===== config.mk =====
export PLATFORM = asap7
export DESIGN_NAME = div_sched_flat
export DESIGN_NICKNAME = d
export VERILOG_FILES = /design/src/rtl/div_sched_if.sv /design/src/rtl/div_sched.sv /design/src/flat_wrapper.sv
export SDC_FILE = /design/constraint.sdc
export NUM_CORES = 1
export LEC_CHECK = 0
export ABC_AREA = 1
export BUFFER_PORTS_ARGS = -buffer_cell BUFx2_ASAP7_75t_R
export CAP_MARGIN = 20
export CELL_PAD_IN_SITES_DETAIL_PLACEMENT = 2
export CELL_PAD_IN_SITES_GLOBAL_PLACEMENT = 2
export CORE_AREA = 3 3 17.3 17.5
export CORNER = BC
export CTS_CLUSTER_SIZE = 30
export DETAILED_ROUTE_END_ITERATION = 10
export DIE_AREA = 0 0 20.3 20.5
export PLACE_DENSITY = 0.68
export SLEW_MARGIN = 10
export SYNTH_ARGS = -nofsm -noshare
export SYNTH_HDL_FRONTEND = slang
export SYNTH_SLANG_ARGS = --single-unit

===== constraint.sdc =====
# times in ps, capacitances in fF
create_clock -name clk -period 370 [get_ports clk]
set_clock_uncertainty 5 [all_clocks]
set_input_delay 74 -clock clk [delete_from_list [all_inputs] [get_ports clk]]
set_output_delay 74 -clock clk [all_outputs]
set_load 1 [all_outputs]

===== src/rtl/div_sched_if.sv =====
// Request/response bundle for the time-shared divider: per-requester
// num/dem lanes in, one tagged 9-bit ratio out.
interface div_sched_if #(
  parameter int N_REQ = 3,
  parameter int IDW   = 2
);
  logic [N_REQ-1:0]      req_valid;
  logic [N_REQ-1:0][7:0] req_num;
  logic [N_REQ-1:0][7:0] req_dem;
  logic [N_REQ-1:0]      req_ready;
  logic                  rsp_valid;
  logic [8:0]            rsp_data;
  logic [IDW-1:0]        rsp_id;
  logic                  rsp_sat;

  modport master (
    output req_valid, req_num, req_dem,
    input  req_ready, rsp_valid, rsp_data, rsp_id, rsp_sat
  );
  modport slave (
    input  req_valid, req_num, req_dem,
    output req_ready, rsp_valid, rsp_data, rsp_id, rsp_sat
  );
endinterface


===== src/rtl/div_sched.sv =====
// Arbitrated restoring divider: Q = floor(256*num/dem), saturated to 0x1FF.
// DIV_SCHED_RR_EN selects round-robin grant; otherwise lowest index wins.
module div_sched #(
  parameter int N_REQ = 3,
  parameter int IDW   = 2
) (
  input  logic      clk,
  input  logic      rst,
  div_sched_if.slave bus,
  output logic      busy
);
  typedef enum logic [1:0] {IDLE = 2'd0, RUN = 2'd1, DONE = 2'd2} state_e;

  state_e         state_q, state_d;
  logic [8:0]     rem_q, rem_d;
  logic [7:0]     quo_q, quo_d;
  logic [7:0]     dem_q, dem_d;
  logic [3:0]     k_q, k_d;
  logic [IDW-1:0] id_q, id_d;
  logic [8:0]     data_q, data_d;
  logic [IDW-1:0] rid_q, rid_d;
  logic           sat_q, sat_d;

  logic [IDW-1:0] win;
  logic           win_vld;
  logic [7:0]     win_num, win_dem;
  logic           grant_en, acc, sat_chk, ge;
  logic [7:0]     diff;

`ifdef DIV_SCHED_RR_EN
  logic [IDW-1:0] ptr_q, ptr_d;

  always_comb begin
    win     = '0;
    win_vld = 1'b0;
    for (int off = 0; off < N_REQ; off++) begin
      if (!win_vld && bus.req_valid[(int'(ptr_q) + off) % N_REQ]) begin
        win     = IDW'((int'(ptr_q) + off) % N_REQ);
        win_vld = 1'b1;
      end
    end
    ptr_d = ptr_q;
    if (acc) ptr_d = (win == IDW'(N_REQ - 1)) ? '0 : win + 1'b1;
  end

  always_ff @(posedge clk) begin
    if (rst) ptr_q <= '0;
    else     ptr_q <= ptr_d;
  end
`else
  always_comb begin
    win     = '0;
    win_vld = 1'b0;
    for (int i = N_REQ - 1; i >= 0; i--) begin
      if (bus.req_valid[i]) begin
        win     = IDW'(i);
        win_vld = 1'b1;
      end
    end
  end
`endif

  assign grant_en = !rst && (state_q == IDLE || state_q == DONE);
  assign acc      = grant_en && win_vld;

  always_comb begin
    bus.req_ready = '0;
    win_num       = '0;
    win_dem       = '0;
    for (int i = 0; i < N_REQ; i++) begin
      if (win == IDW'(i)) begin
        bus.req_ready[i] = acc;
        win_num          = bus.req_num[i];
        win_dem          = bus.req_dem[i];
      end
    end
  end

  // num >= 2*dem would need a 10th quotient bit; it is folded into saturation
  assign sat_chk = (win_dem == 8'd0) || ({1'b0, win_num} >= {win_dem, 1'b0});
  assign ge      = rem_q >= {1'b0, dem_q};
  // when ge holds, r - dem < dem <= 255, so the low byte is exact
  assign diff    = rem_q[7:0] - dem_q;

  always_comb begin
    state_d = state_q;
    rem_d   = rem_q;
    quo_d   = quo_q;
    dem_d   = dem_q;
    k_d     = k_q;
    id_d    = id_q;
    data_d  = data_q;
    rid_d   = rid_q;
    sat_d   = sat_q;
    case (state_q)
      IDLE, DONE: begin
        state_d = IDLE;
        if (acc) begin
          id_d  = win;
          dem_d = win_dem;
          rem_d = {1'b0, win_num};
          quo_d = '0;
          k_d   = 4'd8;
          if (sat_chk) begin
            state_d = DONE;
            data_d  = 9'h1FF;
            rid_d   = win;
            sat_d   = 1'b1;
          end else begin
            state_d = RUN;
          end
        end
      end
      RUN: begin
        quo_d = {quo_q[6:0], ge};
        rem_d = ge ? {diff, 1'b0} : {rem_q[7:0], 1'b0};
        if (k_q == 4'd0) begin
          state_d = DONE;
          data_d  = {quo_q, ge};
          rid_d   = id_q;
          sat_d   = 1'b0;
        end else begin
          k_d = k_q - 4'd1;
        end
      end
      default: state_d = IDLE;
    endcase
  end

  always_ff @(posedge clk) begin
    if (rst) begin
      state_q <= IDLE;
      rem_q   <= '0;
      quo_q   <= '0;
      dem_q   <= '0;
      k_q     <= 4'd8;
      id_q    <= '0;
      data_q  <= '0;
      rid_q   <= '0;
      sat_q   <= 1'b0;
    end else begin
      state_q <= state_d;
      rem_q   <= rem_d;
      quo_q   <= quo_d;
      dem_q   <= dem_d;
      k_q     <= k_d;
      id_q    <= id_d;
      data_q  <= data_d;
      rid_q   <= rid_d;
      sat_q   <= sat_d;
    end
  end

  assign bus.rsp_valid = (state_q == DONE);
  assign bus.rsp_data  = data_q;
  assign bus.rsp_id    = rid_q;
  assign bus.rsp_sat   = sat_q;
  assign busy          = (state_q == RUN) || (state_q == DONE);
endmodule


===== src/flat_wrapper.sv =====
// flat-port wrapper written by rule: the top's interface ports become plain ports
module div_sched_flat 
#(
  parameter int N_REQ = 3,
  parameter int IDW   = 2
)
  (clk, rst, busy, bus_req_valid, bus_req_num, bus_req_dem, bus_req_ready, bus_rsp_valid, bus_rsp_data, bus_rsp_id, bus_rsp_sat);
  div_sched_if #(.N_REQ(N_REQ), .IDW(IDW)) bus_i ();
  input  logic clk;
  input  logic rst;
  output logic busy;
  input wire logic [$bits(bus_i.req_valid)-1:0] bus_req_valid;
  input wire logic [$bits(bus_i.req_num)-1:0] bus_req_num;
  input wire logic [$bits(bus_i.req_dem)-1:0] bus_req_dem;
  output wire logic [$bits(bus_i.req_ready)-1:0] bus_req_ready;
  output wire logic [$bits(bus_i.rsp_valid)-1:0] bus_rsp_valid;
  output wire logic [$bits(bus_i.rsp_data)-1:0] bus_rsp_data;
  output wire logic [$bits(bus_i.rsp_id)-1:0] bus_rsp_id;
  output wire logic [$bits(bus_i.rsp_sat)-1:0] bus_rsp_sat;
  assign bus_i.req_valid = bus_req_valid;
  assign bus_i.req_num = bus_req_num;
  assign bus_i.req_dem = bus_req_dem;
  assign bus_req_ready = bus_i.req_ready;
  assign bus_rsp_valid = bus_i.rsp_valid;
  assign bus_rsp_data = bus_i.rsp_data;
  assign bus_rsp_id = bus_i.rsp_id;
  assign bus_rsp_sat = bus_i.rsp_sat;
  div_sched #(.N_REQ(N_REQ), .IDW(IDW)) u_core (.clk(clk), .rst(rst), .bus(bus_i), .busy(busy));
endmodule

==> results of run 1 <==
Yosys cell counts (all sizes together):
cell type  count
OA21          18
AO21          40
INV           69
AO22           1
NAND2         36
AOI21         22
OR4            1
DFFHQN        45
NAND3         18
AOI22          1
XNOR2          4
AO32           2
AND2          16
OR2            1
AND3          25
BUF           21
OAI22          1
XOR2           9
OA211          9
OR3            2
NOR2          46
FA             3
OAI21         22
final cells by class:
| cell class | instances | area share |
|---|---|---|
| flip-flops and latches | 45 | 0.2345 |
| multi-input cells | 277 | 0.5320 |
| repair buffers | 78 | 0.1040 |
| clock buffers | 8 | 0.01876 |
| well taps | 104 | 0.05419 |
| inverters | 69 | 0.05654 |
metrics by stage:
step	std cells	setup WS [ps]	total power [uW]	util
2_1_floorplan	412	90.79	506.6	-
3_3_place_gp	573	26.06	553.1	0.2743
3_5_place_dp	573	21.55	557.1	0.2743
4_1_cts	581	74.25	686.2	0.2796
5_1_grt	581	61.12	704.2	0.2796
6_report	581	75.83	678.2	0.2796
how the worst max path moves through the flow:
| stage | start | endpoint | slack (ps) |
|---|---|---|---|
| 3_5_place_dp | bus_req_valid[0] | u_core.bus.rsp_data[2] | 22 |
| 2_1_floorplan | bus_req_valid[1] | u_core.bus.rsp_id[0] | 91 |
| 4_1_cts | bus_req_valid[0] | u_core.bus.rsp_data[2] | 74 |
| 5_1_grt | bus_req_valid[0] | u_core.bus.rsp_id[1] | 61 |
| 6_report | bus_req_valid[0] | u_core.bus.rsp_id[1] | 76 |
| 3_3_place_gp | bus_req_valid[0] | u_core.bus.rsp_sat | 26 |
per-layer routing:
metal | GRT usage | vias up
M1 | - | 1440
M2 | 0.06740 | 1807
M3 | 0.06333 | 123
M4 | 0.03771 | 21
M5 | 0.006655 | 0
M6 | 0 | 0
M7 | 0 | -
worst max-delay path, stage by stage:
cell and delay (ps):
BUFx2 21, INVx6 12, OAI21x1 44, AND2x2 34, NOR2x1 20, XNOR2x2 26, NAND2x1 7, OAI21x1 10
AOI21x1 11, AOI21x1 33, OAI21x1 17, NOR2x2 8
flip-flops by register name, indices dropped and copies added (netlist names):
name                 count
u_core.bus.rsp_id        2
u_core.state_q           2
u_core.dem_q             8
u_core.bus.rsp_data      9
u_core.bus.rsp_sat       1
u_core.id_q              2
u_core.quo_q             8
u_core.rem_q             9
u_core.k_q               4
where the power goes:
group	total, uW	internal [uW]	switching [uW]
sequential	245	226	19.5
combinational	300	140	160
clock	133	72.3	60.5
cell families after synthesis:
group                    synth area share
adder cells (fa/ha/maj)           0.01276
XOR/XNOR                          0.04435
AO/OA/AOI/OAI                      0.2536
buffers and inverters              0.1063
AND/OR/NAND/NOR                    0.3095
flip-flops                         0.2734
==> summary.md, run 1 <==
| Metric | Value |
|---|---|
| DRC Markers | 0 |
| Largest net degree at the start of global routing | 30 |
| # IOs | 70 |
| Total Routed Length | 1206 um |
| CTS Buf Count | 5 |
| Number of vias per cell | 5.836 |
| Post-CTS setup buffers | 0 |
| Crit. End Element | flop |
| Reg-to-reg critical path startpoint | u_core.rem_q[0] |
| Setup violators final | 0 |
| Hold Worst Slack | 32.48 ps |
| RePlAce Congestion | 0.5068 |
| Die area | 416.2 um2 |
| Final period util | 0.7951 |
| # fillers | 1,122 |
| Post-CTS sizing | 0 |
| Drt wl/cell | 2.076 um |
| Clk slew on worst S/H paths | 19 ps |
| Drt pass-1 iters | 3 |
| Slew Viols, Final | 0 |
| Chip height | 20.50 um |
| Global Route Usage Sum | 0.03545 |
| DPL Wire Length | 1028 um |
| Final hold vios | 0 |
| Clock sink total | 45 |
| Initial Util | 0.2398 |
| Slew @ Worst Pin | 116.7 ps |
| Grt ovf | 0 |
| Worst-case reg-to-reg path depth | 15 |
| Mapped Area | 48.00 um2 |
| Most common cell after layout, fill and taps aside | BUFx2 |
| Setup TNS | 0 ps |
| Status | finished clean |
| Peak supply drop | 2.840 mV |
| Number of global-route vias before repair | 3,588 |
| Clock Path Buffers | 2 |
| R2R Path End | u_core.rem_q[1] |
| Avg Cell Area, Syn | 0.1165 um2 |
| Max_cap viols | 0 |
| Net Count, Synth | 468 |
| Critical Path RT | 400 ps |
| Hold_sp | u_core.bus.rsp_data[0] |
| H-tree levels | 2 |
| Routed via count | 3,391 |
| RSZ-0062 raised after global routing | no |
| Area grow syn2layout | 16.59% |
| YS warnings | 1 |
| Top Metal Used | M5 |
| Top-area cell type share of the netlist area | 0.2734 |
| Row Count | 52 |
| Wire length on M4 | 223 um |
| Post-place instance area | 54.91 um2 |
| Hold EP | u_core.bus.rsp_data[0] |
| Worst skew pair latency | 43 ps |
| CTS tree | built |
| Post-synthesis sequential area ratio | 0.2734 |
| Worst setup SP type | input pin |
| Die width | 20.30 um |
| Worst Path Class, Setup | in -> reg |
| CTS Root Cell | BUFx4 |
| Area of the multi-input gates | 29.77 um2 |
| NumNets Final | 532 |
| Worst path arrival time | 324 ps |
| WL M2 | 461 um |
| Cells after synthesis | 412 |
| Max Fanout on Critical Path | 16 |
| Synth cell types | 36 |
| Fmax | 3.399 GHz |
| Core Region | 200.2 um2 |
| Fin area | 55.96 um2 |
| Max-slew headroom | 0.6354 |
| Power density over the cells | 12,120 nW/um2 |
| Hold Buf Count CTS | 0 |
| Port Buffers | 69 |
| Drt initial violations | 70 |
| M3 routed WL | 503 um |
| Antenna Nets Post-Route | 0 |
| Ranking of synthesized cells by area | DFFHQNx1, NOR2x1, AO21x1 |
| Tmin final | 294.2 ps |
| Reg2reg setup slack | 80 ps |
| Pleak | 0.03407 uW |
| Min-Delay Path Depth | 1 |
| Fraction of layout cells with a size suffix above 1 | 0.3270 |
| Register area | 13.12 um2 |
| Flops & latches, synth | 45 |
| Leading area contributor after synthesis | DFFHQNx1 |
| Global-route wire length before repair | 1886 um |
| Diode count | 0 |
| Hold WC Path Type | reg -> reg |
| Most frequent cells in the layout | BUFx2, INVx1, DFFHQNx1 |
Power figures use the tool's default switching activity.
==> run 2, diff against run 1 <==
--- a/config.mk
+++ b/config.mk
@@ -15,7 +15,7 @@
 export CTS_CLUSTER_SIZE = 30
 export DETAILED_ROUTE_END_ITERATION = 10
 export DIE_AREA = 0 0 20.3 20.5
-export PLACE_DENSITY = 0.68
+export PLACE_DENSITY = 0.7
 export SLEW_MARGIN = 10
 export SYNTH_ARGS = -nofsm -noshare
 export SYNTH_HDL_FRONTEND = slang
==> constraint.sdc (replaced) <==
# times in ps, capacitances in fF
create_clock -name clk -period 250 [get_ports clk]
set_clock_uncertainty 5 [all_clocks]
set_input_delay 50 -clock clk [delete_from_list [all_inputs] [get_ports clk]]
set_output_delay 50 -clock clk [all_outputs]
set_load 1 [all_outputs]
==> summary.md, run 2 (synthesized netlist as in run 1, its figures left out) <==
| Metric | Value |
|---|---|
| Total Routed Length | 1277 um (+5.9%) |
| Status | complete, but fails checks |
| Area of the multi-input gates | 29.89 um2 (+0.39%) |
| Number of global-route vias before repair | 3,939 (+9.8%) |
| Setup TNS | -126.1 ps (-126.1 ps) |
| Die area | 416.2 um2 (unchanged) |
| Max Fanout on Critical Path | 4 (-12) |
| Global-route wire length before repair | 2024 um (+7.3%) |
| Area grow syn2layout | 26.70% |
| Worst path arrival time | 295 ps (-29 ps) |
| Pleak | 0.03826 uW (+12%) |
| Reg2reg setup slack | -18 ps (-98 ps) |
| RSZ-0062 raised after global routing | yes |
| Worst Path Class, Setup | reg -> reg |
| Largest net degree at the start of global routing | 30 (unchanged) |
| Setup violators final | 10 (+10) |
| Diode count | 0 (unchanged) |
| Most frequent cells in the layout | BUFx2, INVx1, BUFx3 |
| Worst skew pair latency | 45 ps (+2 ps) |
| H-tree levels | 2 (unchanged) |
| Drt pass-1 iters | 2 (-1) |
| Peak supply drop | 3.773 mV (+33%) |
| # IOs | 70 (unchanged) |
| Number of vias per cell | 5.767 (-1.2%) |
| Critical Path RT | 277 ps (-123 ps) |
| Chip height | 20.50 um (unchanged) |
| Hold WC Path Type | reg -> reg |
| Final period util | 1.073 |
| Die width | 20.30 um (unchanged) |
| DRC Markers | 0 (unchanged) |
| Clock Path Buffers | 2 (unchanged) |
| Antenna Nets Post-Route | 0 (unchanged) |
| CTS Root Cell | BUFx4 |
| CTS tree | built |
| Row Count | 52 (unchanged) |
| Routed via count | 3,633 (+7.1%) |
| Max-slew headroom | 0.7874 (+0.1520) |
| Register area | 13.14 um2 (+0.11%) |
| Global Route Usage Sum | 0.03781 (+0.002361) |
| Core Region | 200.2 um2 (unchanged) |
| Crit. End Element | flop |
| Final hold vios | 0 (unchanged) |
| Fmax | 3.728 GHz |
| Port Buffers | 69 (unchanged) |
| # fillers | 1,152 (+2.7%) |
| Drt initial violations | 30 (-57%) |
| Initial Util | 0.2398 (unchanged) |
| Grt ovf | 0 (unchanged) |
| Hold Buf Count CTS | 0 (unchanged) |
| Drt wl/cell | 2.027 um (-2.3%) |
| Slew Viols, Final | 0 (unchanged) |
| Tmin final | 268.2 ps |
| Most common cell after layout, fill and taps aside | BUFx2 |
| PnR worst setup slack | -18.24 ps (-94.06 ps) |
| Max_cap viols | 0 (unchanged) |
| Slew @ Worst Pin | 68.03 ps (-48.65 ps) |
| NumNets Final | 581 (+9.2%) |
| Clock sink total | 45 (unchanged) |
| Failing checks | negative setup slack |
| Worst setup SP type | flop |
| Clk slew on worst S/H paths | 23 ps (+4 ps) |
| Post-layout util | 0.3038 (+0.02426) |
| RePlAce Congestion | 0.5169 (+2.0%) |
| CTS Buf Count | 5 (unchanged) |
| Fraction of layout cells with a size suffix above 1 | 0.3935 (+0.06649) |
| DPL Wire Length | 1087 um (+5.8%) |
| Power density over the cells | 17,290 nW/um2 (+43%) |
run 2: stage by stage:
step	setup slack (ps)	total power [uW]	cell area (um2)	std cells	hold WS (ps)
after floorplan	-10.41	757.3	48.25	412	30.14
after CTS	-18.87	1061	60.64	628	34.31
after global placement	-25.52	875.8	59.14	616	33.27
final	-18.24	1052	60.81	630	34.06
after detailed placement	-28.58	882.3	59.14	616	33.51
after global routing	-30.02	1094	60.81	630	35.78
run 2: power by group:
part	switching [uW]	internal [uW]	total, uW
combinational	256	265	521
clock	104	65.2	169
sequential	27.2	334	361
total	388	664	1050
run 2: worst max-delay path, stage by stage, from the launching register on:
cell	delay [ps]
DFFHQNx1	41
INVx1	12
NOR2x1	12
FAx1	17
INVx1	13
FAx1	22
INVx1	14
AOI21x1	12
AOI21x1	11
NOR2x1	11
OAI22x1	13
OAI21x1	15
BUFx3	19
AND3x1	19
OAI21x1	9
AOI21x1	10
run 2: layout make-up:
type,instances,share of cell area
Multi-Input combinational cell,277,0.4915
Sequential cell,45,0.2160
Timing Repair Buffer,127,0.1733
Inverter,69,0.05203
Tap cell,104,0.04987
Clock buffer,6,0.01031
Clock inverter,2,0.006953
run 2: metal layers:
layer,vias to the layer above,share of wire,routed length (um),global-route usage
M1,1536,-,-,-
M2,1954,0.37,476,0.07270
M3,113,0.47,594,0.07655
M4,30,0.13,160,0.02473
M5,0,0.035,45,0.01003
M6,0,0,0,0
M7,-,0,0,0
run 2: repair_timing:
action,in CTS,in global routing
gates cloned,0,0
setup buffers,4,2
setup endpoints to repair,11,11
gates resized for setup,3,1
pin swaps,6,0
run 2: final timing paths:
path	from	end	cells after the start
min	u_core.bus.rsp_data[0]	u_core.bus.rsp_data[0]	1
max reg2reg	u_core.rem_q[0]	u_core.rem_q[1]	15
max	u_core.rem_q[0]	u_core.rem_q[1]	15
min reg2reg	u_core.bus.rsp_data[0]	u_core.bus.rsp_data[0]	1
==> run 3, diff against run 2 <==
--- a/config.mk
+++ b/config.mk
@@ -16,6 +16,7 @@
 export DETAILED_ROUTE_END_ITERATION = 10
 export DIE_AREA = 0 0 20.3 20.5
 export PLACE_DENSITY = 0.7
+export RECOVER_POWER = 100
 export SLEW_MARGIN = 10
 export SYNTH_ARGS = -nofsm -noshare
 export SYNTH_HDL_FRONTEND = slang
==> summary.md, run 3 (synthesized netlist as in run 1, its figures left out) <==
| Metric | Value |
|---|---|
| Status | complete, but fails checks |
| Failing checks | negative setup slack |
| Clock share of power | 0.162 (about the same) |
| H-tree levels | 2 (unchanged) |
| Setup violators final | 10 (unchanged) |
| Die area | 416.2 um2 (unchanged) |
| Power density over the cells | 17,290 nW/um2 (about the same) |
| R2R Path End | u_core.rem_q[1] |
| Int Pwr | 660.0 uW (-0.57%) |
| Routed via count | 3,635 (+0.055%) |
| Pleak | 0.03792 uW (-0.90%) |
| Most frequent cells in the layout | BUFx2, INVx1, DFFHQNx1 |
| Hold_sp | u_core.bus.rsp_data[0] |
| DPL Wire Length | 1087 um (unchanged) |
| Drt pass-1 iters | 2 (unchanged) |
| Reg-to-reg critical path startpoint | u_core.rem_q[0] |
| Combinational share of power | 0.494 (-0.002) |
| Number of vias per cell | 5.770 (about the same) |
| Initial Util | 0.2398 (unchanged) |
| Total Routed Length | 1277 um (unchanged) |
| Delay-heaviest family, CP | compound AO/OA/AOI/OAI gates |
| Die width | 20.30 um (unchanged) |
| Area grow syn2layout | 26.22% |
| Clk slew on worst S/H paths | 23 ps (about the same) |
| Max Fanout on Critical Path | 4 (unchanged) |
| Crit. End Element | flop |
| Flop pwr share | 0.345 (+0.002) |
| Peak supply drop | 3.770 mV (about the same) |
| Fraction of layout cells with a size suffix above 1 | 0.3916 (-0.001901) |
| Row Count | 52 (unchanged) |
| Worst Path Class, Setup | reg -> reg |
| Gr busiest metal | M3 |
| Global-route wire length before repair | 2024 um (unchanged) |
| Antenna Nets Post-Route | 0 (unchanged) |
| Clock sink total | 45 (unchanged) |
| CP max stage delay | 41 ps (about the same) |
| Hold Worst Slack | 34.18 ps (+0.1152 ps) |
| PnR worst setup slack | -18.37 ps (-0.1328 ps) |
| Port Buffers | 69 (unchanged) |
| Final hold vios | 0 (unchanged) |
| Core Region | 200.2 um2 (unchanged) |
| Reg2reg setup slack | -18 ps (about the same) |
| Worst skew pair latency | 45 ps (about the same) |
| Critical Path RT | 277 ps (about the same) |
| Max-slew headroom | 0.7892 (+0.001820) |
| Min-Delay Path Depth | 1 (unchanged) |
| Worst path bufs/invs | 4 (unchanged) |
| CP Cell Sequence | INVx1, NOR2x1, FAx1, INVx1, FAx1, INVx1, AOI21x1, AOI21x1, NOR2x1, OAI22x1, OAI21x1, BUFx3, AND3x1, OAI21x1, AOI21x1 |
| Worst-case reg-to-reg path depth | 15 (unchanged) |
| NumNets Final | 581 (unchanged) |
| Drt initial violations | 38 (+27%) |
| # IOs | 70 (unchanged) |
| Grt ovf | 0 (unchanged) |
| Most common cell after layout, fill and taps aside | BUFx2 |
| Hold EP | u_core.bus.rsp_data[0] |
| Power, Total | 1047 uW (-0.42%) |
| DRC Markers | 0 (unchanged) |
| Hold Buf Count CTS | 0 (unchanged) |
| CTS tree | built |
| Grt M4 use | 0.02473 (unchanged) |
| # fillers | 1,158 (+0.52%) |
| CP max-delay cell | DFFHQNx1 |
| Clock Path Buffers | 2 (unchanged) |
| Worst setup SP type | flop |
| Slew @ Worst Pin | 67.45 ps (-0.5824 ps) |
| RSZ-0062 raised after global routing | yes |
| Final period util | 1.073 (about the same) |
| Diode count | 0 (unchanged) |
| Sw Share | 0.3697 (+0.0009734) |
| Chip height | 20.50 um (unchanged) |
| Max_cap viols | 0 (unchanged) |
| Largest net degree at the start of global routing | 30 (unchanged) |
| Hold WC Path Type | reg -> reg |
| CTS Root Cell | BUFx4 |
| CTS Buf Count | 5 (unchanged) |
| Tmin final | 268.4 ps (+0.1328 ps) |
| Worst path arrival time | 295 ps (about the same) |
| RePlAce Congestion | 0.5169 (unchanged) |
| Drt wl/cell | 2.027 um (unchanged) |
| M3 Use GR | 0.07655 (unchanged) |
| Fmax | 3.726 GHz (about the same) |
| Number of global-route vias before repair | 3,939 (unchanged) |
| Slew Viols, Final | 0 (unchanged) |
| Sw power | 387.1 uW (-0.16%) |
| Global Route Usage Sum | 0.03781 (unchanged) |
| M2 GRT Util | 0.07270 (unchanged) |
-- run 3: cell types whose count changed in the layout (fill, tap and decap cells not counted) --
cell	before	now
BUFx2	69	77
BUFx3	50	43
BUFx6f	7	6
NOR2x1	40	41
NOR2x2	6	5
-- run 3: per-layer routing --
layer  wire length [um]  vias to the layer above
M6                    0                        0
M7                    0                        -
M3                  595                      117
M2                  474                     1952
M1                    -                     1536
M4                  161                       30
M5                   45                        0
-- run 3: power groups by stage --
stage | Clock, uW | Combinational, uW | Sequential [uW]
final | 169 | 517 | 361
after global routing | 180 | 545 | 364
after CTS | 173 | 526 | 362
after detailed placement | 0 | 509 | 373
after global placement | 0 | 503 | 372
after floorplan | 0 | 389 | 369
-- run 3: through the flow --
step	cell area, um2	utilization	setup TNS, ps	std cells	setup slack, ps
3_3_place_gp	59.14	0.2955	-407.6	616	-25.52
6_report	60.58	0.3027	-129.3	630	-18.37
4_1_cts	60.64	0.3030	-139.3	628	-18.87
5_1_grt	60.58	0.3027	-248.3	630	-30.02
2_1_floorplan	48.25	-	-80.82	412	-10.41
3_5_place_dp	59.14	0.2955	-460.9	616	-28.58
-- run 3: worst register-to-register path: cells and delay by family, from the launching register on --
kind	cells	stage delay [ps]
AOI/OAI and AO/OA	6	71
buffers and inverters	4	59
and+or+nand+nor	3	42
DFF	1	41
adders and majority gates	2	40
-- run 3: worst max path at each step --
| stage | startpoint | to | slack, ps | cells after the start |
|---|---|---|---|---|
| floorplan | u_core.rem_q[0] | u_core.rem_q[1] | -10 | 15 |
| global placement | bus_req_valid[0] | u_core.bus.rsp_id[1] | -26 | 14 |
| detailed placement | bus_req_valid[0] | u_core.bus.rsp_id[1] | -29 | 14 |
| CTS | u_core.rem_q[0] | u_core.rem_q[1] | -19 | 15 |
| global route | u_core.rem_q[0] | u_core.rem_q[1] | -30 | 15 |
| finish | u_core.rem_q[0] | u_core.rem_q[1] | -18 | 15 |
-- run 3: what timing repair did --
| item | CTS | global route |
|---|---|---|
| pin swaps | 6 | 0 |
| setup buffers | 4 | 2 |
| resized for setup | 3 | 1 |
| setup endpoints to repair | 11 | 11 |
-- run 3: layout make-up --
class                           instances  area, um2  area share
Multi-Input combinational cell        277      29.83      0.4924
Sequential cell                        45      13.14      0.2168
Timing Repair Buffer                  127      10.37      0.1711
Inverter                               69      3.164     0.05223
Tap cell                              104      3.033     0.05006
Clock buffer                            6     0.6269     0.01035
Clock inverter                          2     0.4228    0.006980
